**src/rtl/lsq_mem_issue.sv**
```systemverilog
// rtl/lsq_mem_issue.sv - LSQ head issue to data memory with CDB completion broadcast
module lsq_mem_issue #(
    parameter int ROB_IDX_BITS = 5,
    parameter int PREG_BITS    = 6
) (
    input  logic                    clk_i,
    input  logic                    rst_ni,
    input  logic                    mispredict_i,
    input  logic                    lsq_empty_i,
    input  logic                    head_ready_i,
    input  logic                    head_is_store_i,
    input  logic [2:0]              head_funct3_i,
    input  logic [31:0]             head_addr_i,
    input  logic [31:0]             head_wdata_i,
    input  logic [ROB_IDX_BITS-1:0] head_rob_idx_i,
    input  logic [PREG_BITS-1:0]    head_pd_i,
    input  logic [ROB_IDX_BITS-1:0] rob_head_idx_i,
    output logic                    arbiter_pop_o,
    output logic [31:0]             dmem_addr_o,
    output logic [3:0]              dmem_rmask_o,
    output logic [3:0]              dmem_wmask_o,
    output logic [31:0]             dmem_wdata_o,
    input  logic [31:0]             dmem_rdata_i,
    input  logic                    dmem_resp_i,
    output logic                    cdb_valid_o,
    output logic [ROB_IDX_BITS-1:0] cdb_rob_idx_o,
    output logic [PREG_BITS-1:0]    cdb_pd_o,
    output logic [31:0]             cdb_data_o,
    output logic                    cdb_misaligned_o
);

    typedef enum logic [1:0] {
        ST_IDLE  = 2'd0,
        ST_WAIT  = 2'd1,
        ST_DONE  = 2'd2,
        ST_DRAIN = 2'd3
    } state_e;

    state_e                  state_q, state_d;
    logic                    is_store_q, is_store_d;
    logic [2:0]              funct3_q, funct3_d;
    logic [1:0]              off_q, off_d;
    logic [ROB_IDX_BITS-1:0] rob_q, rob_d;
    logic [PREG_BITS-1:0]    pd_q, pd_d;

    logic [31:0]             addr_q, addr_d;
    logic [3:0]              rmask_q, rmask_d;
    logic [3:0]              wmask_q, wmask_d;
    logic [31:0]             wdata_q, wdata_d;
    logic                    cdb_valid_q, cdb_valid_d;
    logic [ROB_IDX_BITS-1:0] cdb_rob_q, cdb_rob_d;
    logic [PREG_BITS-1:0]    cdb_pd_q, cdb_pd_d;
    logic [31:0]             cdb_data_q, cdb_data_d;
    logic                    cdb_mis_q, cdb_mis_d;

    logic [1:0]  head_size;
    logic [1:0]  head_off;
    logic        head_misaligned;
    logic [3:0]  head_mask;
    logic        issue;
    logic [31:0] rdata_shifted;
    logic [31:0] load_value;

    assign head_size = head_funct3_i[1:0];
    assign head_off  = head_addr_i[1:0];

    // Halfwords need an even address; words (and the unused size 3) need a word-aligned one.
    assign head_misaligned = ((head_size == 2'b01) && head_off[0]) ||
                             (head_size[1] && (head_off != 2'b00));

    // Byte-lane enables for the head access, shifted to its lane offset.
    always_comb begin
        head_mask = 4'b0000;
        case (head_size)
            2'b00:   head_mask = 4'b0001 << head_off;
            2'b01:   head_mask = 4'b0011 << head_off;
            default: head_mask = 4'b1111;
        endcase
    end

    // Stores wait for the ROB head so that memory is never written speculatively.
    assign issue = (state_q == ST_IDLE) && !lsq_empty_i && head_ready_i && !mispredict_i &&
                   (!head_is_store_i || (head_rob_idx_i == rob_head_idx_i));

    // The pop is combinational, so it is masked while reset is held to keep it low asynchronously.
    assign arbiter_pop_o = issue && rst_ni;

    // Align the returned word to the accessed lane, then extend per the latched load type.
    always_comb begin
        rdata_shifted = dmem_rdata_i >> {off_q, 3'b000};
        load_value    = rdata_shifted;
        case (funct3_q)
            3'b000:  load_value = {{24{rdata_shifted[7]}}, rdata_shifted[7:0]};
            3'b001:  load_value = {{16{rdata_shifted[15]}}, rdata_shifted[15:0]};
            3'b100:  load_value = {24'd0, rdata_shifted[7:0]};
            3'b101:  load_value = {16'd0, rdata_shifted[15:0]};
            default: load_value = rdata_shifted;
        endcase
    end

    // Next-state and registered-output logic for the issue FSM.
    always_comb begin
        state_d     = state_q;
        is_store_d  = is_store_q;
        funct3_d    = funct3_q;
        off_d       = off_q;
        rob_d       = rob_q;
        pd_d        = pd_q;
        addr_d      = addr_q;
        rmask_d     = rmask_q;
        wmask_d     = wmask_q;
        wdata_d     = wdata_q;
        cdb_valid_d = 1'b0;
        cdb_rob_d   = cdb_rob_q;
        cdb_pd_d    = cdb_pd_q;
        cdb_data_d  = cdb_data_q;
        cdb_mis_d   = cdb_mis_q;

        case (state_q)
            ST_IDLE: begin
                if (issue) begin
                    is_store_d = head_is_store_i;
                    funct3_d   = head_funct3_i;
                    off_d      = head_off;
                    rob_d      = head_rob_idx_i;
                    pd_d       = head_pd_i;
                    if (head_misaligned) begin
                        // No memory access; report the fault on the next cycle.
                        cdb_valid_d = 1'b1;
                        cdb_rob_d   = head_rob_idx_i;
                        cdb_pd_d    = head_is_store_i ? '0 : head_pd_i;
                        cdb_data_d  = 32'd0;
                        cdb_mis_d   = 1'b1;
                        state_d     = ST_DONE;
                    end else begin
                        addr_d  = {head_addr_i[31:2], 2'b00};
                        rmask_d = head_is_store_i ? 4'b0000 : head_mask;
                        wmask_d = head_is_store_i ? head_mask : 4'b0000;
                        wdata_d = head_is_store_i ? (head_wdata_i << {head_off, 3'b000}) : 32'd0;
                        state_d = ST_WAIT;
                    end
                end
            end
            ST_WAIT: begin
                if (dmem_resp_i) begin
                    rmask_d = 4'b0000;
                    wmask_d = 4'b0000;
                    if (mispredict_i) begin
                        state_d = ST_IDLE;
                    end else begin
                        cdb_valid_d = 1'b1;
                        cdb_rob_d   = rob_q;
                        cdb_pd_d    = is_store_q ? '0 : pd_q;
                        cdb_data_d  = is_store_q ? 32'd0 : load_value;
                        cdb_mis_d   = 1'b0;
                        state_d     = ST_DONE;
                    end
                end else if (mispredict_i) begin
                    // The request must still be seen through by memory; only the broadcast is dropped.
                    state_d = ST_DRAIN;
                end
            end
            ST_DONE: begin
                state_d = ST_IDLE;
            end
            ST_DRAIN: begin
                if (dmem_resp_i) begin
                    rmask_d = 4'b0000;
                    wmask_d = 4'b0000;
                    state_d = ST_IDLE;
                end
            end
            default: begin
                state_d = ST_IDLE;
            end
        endcase
    end

    // State and output registers; reset abandons any outstanding request.
    always_ff @(posedge clk_i or negedge rst_ni) begin
        if (!rst_ni) begin
            state_q     <= ST_IDLE;
            is_store_q  <= 1'b0;
            funct3_q    <= 3'b000;
            off_q       <= 2'b00;
            rob_q       <= '0;
            pd_q        <= '0;
            addr_q      <= 32'd0;
            rmask_q     <= 4'b0000;
            wmask_q     <= 4'b0000;
            wdata_q     <= 32'd0;
            cdb_valid_q <= 1'b0;
            cdb_rob_q   <= '0;
            cdb_pd_q    <= '0;
            cdb_data_q  <= 32'd0;
            cdb_mis_q   <= 1'b0;
        end else begin
            state_q     <= state_d;
            is_store_q  <= is_store_d;
            funct3_q    <= funct3_d;
            off_q       <= off_d;
            rob_q       <= rob_d;
            pd_q        <= pd_d;
            addr_q      <= addr_d;
            rmask_q     <= rmask_d;
            wmask_q     <= wmask_d;
            wdata_q     <= wdata_d;
            cdb_valid_q <= cdb_valid_d;
            cdb_rob_q   <= cdb_rob_d;
            cdb_pd_q    <= cdb_pd_d;
            cdb_data_q  <= cdb_data_d;
            cdb_mis_q   <= cdb_mis_d;
        end
    end

    assign dmem_addr_o      = addr_q;
    assign dmem_rmask_o     = rmask_q;
    assign dmem_wmask_o     = wmask_q;
    assign dmem_wdata_o     = wdata_q;
    assign cdb_valid_o      = cdb_valid_q;
    assign cdb_rob_idx_o    = cdb_rob_q;
    assign cdb_pd_o         = cdb_pd_q;
    assign cdb_data_o       = cdb_data_q;
    assign cdb_misaligned_o = cdb_mis_q;

endmodule
```
**config.mk**
```make
export PLATFORM = ihp-sg13g2
export DESIGN_NAME = lsq_mem_issue
export DESIGN_NICKNAME = d
export VERILOG_FILES = /design/src/rtl/lsq_mem_issue.sv
export SDC_FILE = /design/constraint.sdc
export NUM_CORES = 1
export LEC_CHECK = 0
export BUFFER_PORTS_ARGS = -buffer_cell sg13g2_buf_4
export CAP_MARGIN = 20
export CORE_ASPECT_RATIO = 0.75
export CORE_UTILIZATION = 52
export DETAILED_ROUTE_END_ITERATION = 8
export GPL_TIMING_DRIVEN = 0
export PLACE_DENSITY = 0.82
export SETUP_SLACK_MARGIN = 0.1
export SLEW_MARGIN = 20
export SYNTH_ARGS = -nofsm -noshare
export SYNTH_HDL_FRONTEND = slang
export SYNTH_SLANG_ARGS = --single-unit
```
**constraint.sdc**
```tcl
create_clock -name clk_i -period 1.8 [get_ports clk_i]
set_input_delay 0.54 -clock clk_i [delete_from_list [all_inputs] [get_ports clk_i]]
set_output_delay 0.54 -clock clk_i [all_outputs]
set_load 0.005 [all_outputs]
```
==> flow_metrics.env, run 1 <==
export IMPL_violations="max-fanout violations, negative setup slack"
export IMPL_whs_endpoint="dmem_wdata_o[7]"
export IMPL_grt_setup_unrepaired="yes"
export IMPL_cp_end_kind="output port"
export IMPL_hold_path_class="reg2reg"
export IMPL_gp_congestion=0.610
export IMPL_ys_seq_elements=134
export IMPL_r2r_slack_ps=190
export IMPL_final_design_area_no_fill_um2=18100
export IMPL_synth_top_area_frac=0.540
export IMPL_path_cells="buf_16 -> xnor2_1 -> nand3_1 -> buf_4 -> o21ai_1 -> and3_1 -> buf_8"
export IMPL_routed_wl_mm=34.9
export IMPL_metal4_wirelength_mm=1.53
export IMPL_fin_crit_ps=1970
export IMPL_critical_r2r_capture="cdb_data_o[14]"
export IMPL_synthToLayoutAreaGrowth_pct=49.0
export IMPL_root_buffer="buf_8"
export IMPL_dp_cells=937
export IMPL_initial_utilization=0.537
export IMPL_fp_dieArea_um2=35400
export IMPL_hold_sp="dmem_wdata_o[7]"
export IMPL_whs_path_depth=2
export IMPL_run_status="finished, violations left"
export IMPL_final_max_slew_viol_count=0
export IMPL_cap_violations=0
export IMPL_r2r_worst_path_cells=9
export IMPL_synthesis_area_um2=12200
export IMPL_postSynthCellCount=640
export IMPL_placed_instance_area_um2=16000
export IMPL_antenna_diode_count=0
export IMPL_crit_required_ps=1260
export IMPL_die_x_um=212
export IMPL_hpwlAfterDp_mm=26.7
export IMPL_metal3_wirelength_mm=15.8
export IMPL_worst_setup_path_start_kind="primary input"
export IMPL_holdWs_ps=291
export IMPL_clock_path_buffers=3
export IMPL_max_slew_worst_pin_slew_ps=357
export IMPL_final_net_count=1134
export IMPL_critical_path_slowest_cell="and3_1"
export IMPL_finalHoldViolCount=0
export IMPL_highest_signal_layer="Metal5"
export IMPL_grt_usage=0.128
export IMPL_fanout_violations=1
export IMPL_finalWorstSetupSlack_ps=-172
export IMPL_tritoncts_num_sinks=134
export IMPL_initialDrtViolationCount=472
export IMPL_max_vdd_ir_drop_mv=10.1
export IMPL_cts_inserted_buffers=49
export IMPL_tritoncts="built"
export IMPL_final_layout_size_suffix_gt1_frac=0.323
export IMPL_firstDrtPassIters=4
export IMPL_syn_avg_cell_area_um2=19.0
export IMPL_ff_latch_area_um2=6560
export IMPL_grt_first_pass_wirelength_mm=51.6
export IMPL_placement_rows=34
export IMPL_multi_input_comb_area_um2=5080
export IMPL_cts_htree_levels=5
export IMPL_floorplan_tapcells=0
export IMPL_floorplan_io_pins=240
export IMPL_die_height_um=167
export IMPL_min_period_over_period=1.10
export IMPL_criticalPathCategory="in2out"
export IMPL_port_buffer_count=235
export IMPL_timing_clock_skew_ps=7.20
export IMPL_ys_flop_type="dfrbpq_1"
export IMPL_grt_antenna_before_repair=0
export IMPL_synth_seq_area_share=0.540
export IMPL_yosysTopAreaCell="dfrbpq_1"
export IMPL_crit_path_max_fanout=2
export IMPL_grt_overflow=0
export IMPL_leakagePower_uw=0.482
export IMPL_routed_metal2_length_mm=17.5
export IMPL_route_detailed_drc=0
export IMPL_ys_warn_count=1
export IMPL_clock_pin_slew_of_the_registers_on_the_worst_case_setup_and_hold_paths_ps=30
export IMPL_yosys_top_cells_area="dfrbpq_1 54%, mux2_1 15%, o21ai_1 5.4%"
export IMPL_cts_hold_repair_buffers=0
export IMPL_pin_count_of_the_biggest_net_entering_global_routing=17
export IMPL_synthDistinctLibCells=31
export IMPL_worst_slew_margin_rel=0.858
export IMPL_finalSetupViolations=3
export IMPL_core_area_um2=22600
export IMPL_fillerInstances=809
export IMPL_detail_route_vias_per_cell=6.37
export IMPL_grt_pass1_vias=6710
export IMPL_critical_path_reg2reg_startpoint="off_q[1]"
export IMPL_via_count=6471
export IMPL_worstSkewPairLatency_ps=370
export IMPL_wire_per_inst_um=34.4
export IMPL_max_freq_mhz=507
export IMPL_ant_nets=0
export IMPL_critical_path_max_stage_delay_ps=180
export IMPL_power_per_cell_area_nw_per_um2=599
export IMPL_cp_arrival_ps=1430
export IMPL_final_cells=1016
[routing by layer]
metal | vias to the layer above | GRT usage
Metal1 | 3122 | -
Metal2 | 3082 | 0.313
Metal3 | 260 | 0.207
Metal4 | 7 | 0.00375
Metal5 | - | 0
[cells by family (layout without fill, tap and decap cells)]
family / Yosys count / after routing / synth area share
flip-flops: 134 / 134 / 0.540
AO/OA/AOI/OAI: 169 / 169 / 0.141
multiplexers: 105 / 105 / 0.159
AND/OR/NAND/NOR: 157 / 157 / 0.110
other: 1 / 2 / 0.000597
XOR/XNOR: 5 / 5 / 0.00597
buffers and inverters: 69 / 444 / 0.0426
[Yosys cell counts, drive strengths merged (2+ instances only)]
| library cell | number |
|---|---|
| xnor2 | 3 |
| a21o | 26 |
| nand3 | 10 |
| nor4 | 3 |
| nor2 | 31 |
| dfrbpq | 134 |
| o21ai | 72 |
| a21oi | 42 |
| buf | 52 |
| nand2b | 2 |
| mux2 | 104 |
| a221oi | 11 |
| nor3 | 9 |
| nand2 | 56 |
| xor2 | 2 |
| inv | 17 |
| nand3b | 8 |
| and2 | 20 |
| and3 | 2 |
| or2 | 6 |
| nor2b | 8 |
| a22oi | 18 |
[area by class of cell]
type,instances,area share
multi-input combinational,436,0.281
clock buffer,49,0.0831
inverter,17,0.00511
timing repair buffer,320,0.239
clock inverter,6,0.00180
buffer,52,0.0267
sequential,134,0.363
tie,2,0.000802
[per-stage QoR]
stage          total power (uW)  utilization  setup slack (ps)  setup TNS, ps
6_report                  10800        0.800              -172           -195
5_1_grt                   11200        0.800              -251          -1470
4_1_cts                   10800        0.785             -1.55          -1.55
3_5_place_dp               7020        0.707              -416         -22910
3_3_place_gp               6880        0.688              -372          -6150
2_1_floorplan              5870            -               155              0
[what timing repair did]
action | in CTS | in global routing
pin swaps | 11 | 3
setup endpoints to repair | 48 | 76
resized for setup | 18 | 34
setup buffers | 14 | 11
[flip-flops by register name, summed over array words and instances (netlist names)]
register,count
cdb_data_o,32
dmem_wdata_o,32
dmem_addr_o,30
cdb_pd_o,6
pd_q,6
cdb_rob_idx_o,5
rob_q,5
dmem_rmask_o,4
dmem_wmask_o,4
funct3_q,3
off_q,2
state_q,2
cdb_misaligned_o,1
cdb_valid_o,1
is_store_q,1
[worst max-delay path by stage]
stage                 startpoint       endpoint  slack [ps]  depth (start not counted)
2_1_floorplan  head_rob_idx_i[3]  arbiter_pop_o         160                          4
3_3_place_gp              rst_ni  arbiter_pop_o        -370                          3
3_5_place_dp   head_rob_idx_i[4]  cdb_data_o[6]        -420                         10
4_1_cts        rob_head_idx_i[2]  arbiter_pop_o          -2                          7
5_1_grt        head_rob_idx_i[1]  arbiter_pop_o        -250                          7
6_report       rob_head_idx_i[1]  arbiter_pop_o        -170                          7
[worst max-delay path, delay by kind of cell]
kind                   cells  cell delay [ps]
XOR/XNOR                   1              120
AND/OR/NAND/NOR            2              350
buffers and inverters      3              270
AO/OA/AOI/OAI              1              150
[where the power goes]
part	switching [uW]	internal, uW	total, uW
sequential	257	4860	5120
combinational	798	1180	1980
clock	1110	2640	3750
total	2170	8680	10800
[cell usage in the layout, fill, tap and decap left out, types with 2 or more instances in the layout]
| cell | instances |
|---|---|
| a21oi_1 | 42 |
| dfrbpq_1 | 134 |
| nor4_2 | 2 |
| a21o_1 | 26 |
| inv_1 | 23 |
| mux2_2 | 2 |
| o21ai_1 | 72 |
| buf_1 | 102 |
| nand2_1 | 52 |
| and3_1 | 2 |
| nand2b_1 | 2 |
| a221oi_1 | 11 |
| buf_8 | 47 |
| a22oi_1 | 18 |
| buf_2 | 17 |
| buf_16 | 20 |
| mux2_1 | 102 |
| xnor2_1 | 3 |
| buf_4 | 235 |
| and2_1 | 20 |
| nand2_2 | 4 |
| or2_1 | 6 |
| nand3b_1 | 8 |
| nor2_1 | 31 |
| nor2b_1 | 8 |
| nor3_1 | 8 |
| nand3_1 | 10 |
| tielo | 2 |
| xor2_1 | 2 |
Note: power is estimated with default switching activity, not from simulation.
==> run 2: changes to the inputs <==
--- a/config.mk
+++ b/config.mk
@@ -5,13 +5,14 @@
 export SDC_FILE = /design/constraint.sdc
 export NUM_CORES = 1
 export LEC_CHECK = 0
+export ABC_AREA = 1
 export BUFFER_PORTS_ARGS = -buffer_cell sg13g2_buf_4
 export CAP_MARGIN = 20
 export CORE_ASPECT_RATIO = 0.75
-export CORE_UTILIZATION = 52
+export CORE_UTILIZATION = 53
 export DETAILED_ROUTE_END_ITERATION = 8
 export GPL_TIMING_DRIVEN = 0
-export PLACE_DENSITY = 0.82
+export PLACE_DENSITY = 0.81
 export SETUP_SLACK_MARGIN = 0.1
 export SLEW_MARGIN = 20
 export SYNTH_ARGS = -nofsm -noshare
==> constraint.sdc (replaced) <==
create_clock -name clk_i -period 1.8 [get_ports clk_i]
set_input_delay 0.54 -clock clk_i [delete_from_list [all_inputs] [get_ports clk_i]]
set_output_delay 0.54 -clock clk_i [all_outputs]
set_load 0.02 [all_outputs]
==> run 2 against run 1 <==
Net effect: the flow still finishes with violations (max-fanout violations, negative setup slack); critical path depth up 6; synthesized area grew 9.5%; die area rose by 6.1%; non-clock buffer count up 54; critical path type unchanged; via count rose by 26%; fmax down 0.14%; sequential share of layout area down 3.8 points.
==> flow_metrics.env, run 2 <==
export IMPL_run_status="finished, violations left"
export IMPL_violations="max-fanout violations, negative setup slack"
export IMPL_routed_wl_mm=40.6
export IMPL_most_used_cells_in_the_layout_excluding_fill_and_tap_cells="256 x nand2_1, 246 x buf_4, 132 x dfrbpq_1, 120 x o21ai_1, 117 x buf_1"
export IMPL_max_slew_worst_pin_slew_ps=369
export IMPL_cts_hold_repair_buffers=0
export IMPL_synth_seq_area_share=0.493
export IMPL_detail_route_vias_per_cell=5.95
export IMPL_hold_sp="dmem_addr_o[15]"
export IMPL_postSynthCellCount=956
export IMPL_crit_path_max_fanout=5
export IMPL_r2r_slack_ps=20
export IMPL_min_period_over_period=1.10
export IMPL_leakagePower_uw=0.466
export IMPL_tritoncts_num_sinks=134
export IMPL_ys_flop_type="dfrbpq_1"
export IMPL_grt_pass1_vias=8106
export IMPL_synthDistinctLibCells=27
export IMPL_floorplan_tapcells=0
export IMPL_whs_endpoint="dmem_addr_o[15]"
export IMPL_fp_dieArea_um2=37600
export IMPL_wire_per_inst_um=29.6
export IMPL_highest_signal_layer="Metal5"
export IMPL_critical_path_reg2reg_startpoint="state_q[1]"
export IMPL_hold_path_class="reg2reg"
export IMPL_via_count=8177
export IMPL_cts_inserted_buffers=49
export IMPL_final_common_cell="nand2_1"
export IMPL_ys_warn_count=1
export IMPL_syn_avg_cell_area_um2=13.9
export IMPL_yosysTopAreaCell="dfrbpq_1"
export IMPL_synth_top_area_frac=0.493
export IMPL_criticalPathCategory="in2out"
export IMPL_critical_r2r_capture="cdb_data_o[16]"
export IMPL_ys_seq_elements=134
export IMPL_holdWs_ps=286
export IMPL_final_net_count=1493
export IMPL_die_height_um=172
export IMPL_initial_utilization=0.552
export IMPL_tritoncts="built"
export IMPL_crit_required_ps=1260
export IMPL_cap_violations=0
export IMPL_finalWorstSetupSlack_ps=-175
export IMPL_finalHoldViolCount=0
export IMPL_cp_arrival_ps=1430
export IMPL_routed_metal2_length_mm=19.1
export IMPL_yosys_top_cells_area="dfrbpq_1 49%, nand2_1 17%, o21ai_1 8.2%"
export IMPL_metal4_wirelength_mm=2.68
export IMPL_fin_crit_ps=1970
export IMPL_fin_util=0.838
export IMPL_placement_rows=35
export IMPL_firstDrtPassIters=5
export IMPL_fanout_violations=1
export IMPL_core_area_um2=24100
export IMPL_synthMostInstantiatedCell="nand2_1"
export IMPL_clock_path_buffers=3
export IMPL_die_x_um=218
export IMPL_initialDrtViolationCount=733
export IMPL_grt_setup_unrepaired="yes"
export IMPL_max_vdd_ir_drop_mv=21.0
export IMPL_floorplan_io_pins=240
export IMPL_grt_antenna_before_repair=0
export IMPL_grt_first_pass_wirelength_mm=56.5
export IMPL_grt_usage=0.134
export IMPL_worstSkewPairLatency_ps=370
export IMPL_pin_count_of_the_biggest_net_entering_global_routing=17
export IMPL_final_max_slew_viol_count=0
export IMPL_cp_end_kind="output port"
export IMPL_timing_clock_skew_ps=11.8
export IMPL_final_layout_size_suffix_gt1_frac=0.322
export IMPL_clock_pin_slew_of_the_registers_on_the_worst_case_setup_and_hold_paths_ps=20
export IMPL_post_place_ws_ps=-438
export IMPL_cts_htree_levels=5
export IMPL_synth_top_cells_by_count="312 x nand2_1, 134 x dfrbpq_1, 120 x o21ai_1"
export IMPL_port_buffer_count=235
export IMPL_whs_path_depth=2
export IMPL_gp_congestion=0.591
export IMPL_grt_overflow=0
export IMPL_worst_setup_path_start_kind="primary input"
export IMPL_ant_nets=0
export IMPL_metal3_wirelength_mm=18.7
export IMPL_synthToLayoutAreaGrowth_pct=52.0
export IMPL_route_detailed_drc=0
export IMPL_hpwlAfterDp_mm=30.0
export IMPL_finalSetupViolations=1
export IMPL_max_freq_mhz=506
export IMPL_root_buffer="buf_8"
export IMPL_synthesis_area_um2=13300
export IMPL_power_per_cell_area_nw_per_um2=764
export IMPL_r2r_worst_path_cells=15
export IMPL_antenna_diode_count=0
export IMPL_worst_slew_margin_rel=0.853
[run 2: cell types whose count changed after synthesis, moves of 14 or more]
cell and change:
a21o_1 -22, a21oi_1 +18, nor2b_1 +21, nor2_1 +14, o21ai_1 +48, inv_1 +80
mux2_1 -102, and2_1 -19, nand2_1 +257, nand3_1 +39
[run 2: stage by stage]
step / total power (uW) / setup TNS [ps] / cell area [um2] / instances
after global routing: 16100 / -353 / 20200 / 1375
after floorplan: 8320 / 0 / 13400 / 957
final: 15500 / -175 / 20200 / 1375
after detailed placement: 10600 / -31950 / 17400 / 1272
after CTS: 14500 / -97.0 / 19200 / 1353
after global placement: 10200 / -356 / 16800 / 1192
[run 2: worst max path at each step]
stage                    end  slack (ps)               from
4_1_cts        arbiter_pop_o        -100         state_q[0]
5_1_grt        arbiter_pop_o        -220  head_rob_idx_i[1]
6_report       arbiter_pop_o        -170  head_rob_idx_i[1]
3_3_place_gp   arbiter_pop_o        -350             rst_ni
2_1_floorplan  arbiter_pop_o         100  head_rob_idx_i[2]
3_5_place_dp     cdb_pd_o[3]        -440     head_addr_i[0]
[run 2: logic make-up (layout without fill, tap and decap cells)]
family / Yosys count / in the layout / share of synthesized area
compound gates: 200 / 200 / 0.140
xor+xnor: 2 / 2 / 0.00218
buf+inv: 164 / 582 / 0.101
flops: 134 / 134 / 0.493
other cells: 1 / 2 / 0.000545
simple gates: 455 / 455 / 0.264
[run 2: timing repair]
action                     CTS  global route
setup endpoints to repair   75            95
hold endpoints to repair     0             0
pin swaps                    6            17
resized for setup           40           111
setup buffers               27            22
[run 2: layout make-up]
class	instances	area (um2)
tie cells	2	14.5
clock inverters	6	32.7
clock buffers	49	1500
repair buffers	363	4920
multi-input cells	657	5630
fillers	855	3900
inverters	101	572
flip-flops and latches	134	6570
plain buffers	63	998
[run 2: critical path: stages]
cell and delay, ps:
buf_4 70, inv_1 40, nor2_1 40, nor2_1 80, nand2_1 90, nor2b_2 60
nand2_2 70, nand2_2 50, buf_8 80, buf_16 60, buf_16 60, and2_2 110
buf_8 80
[run 2: metal layers]
metal   vias up  track usage
Metal1     3998            -
Metal3      458        0.232
Metal5        -            0
Metal4       25      0.00402
Metal2     3696        0.308
[run 2: power breakdown]
group          internal (uW)  total [uW]  switching (uW)
sequential              5630        6070             431
combinational           2690        5630            2940
clock                   2640        3770            1130
total                  11000       15500            4500
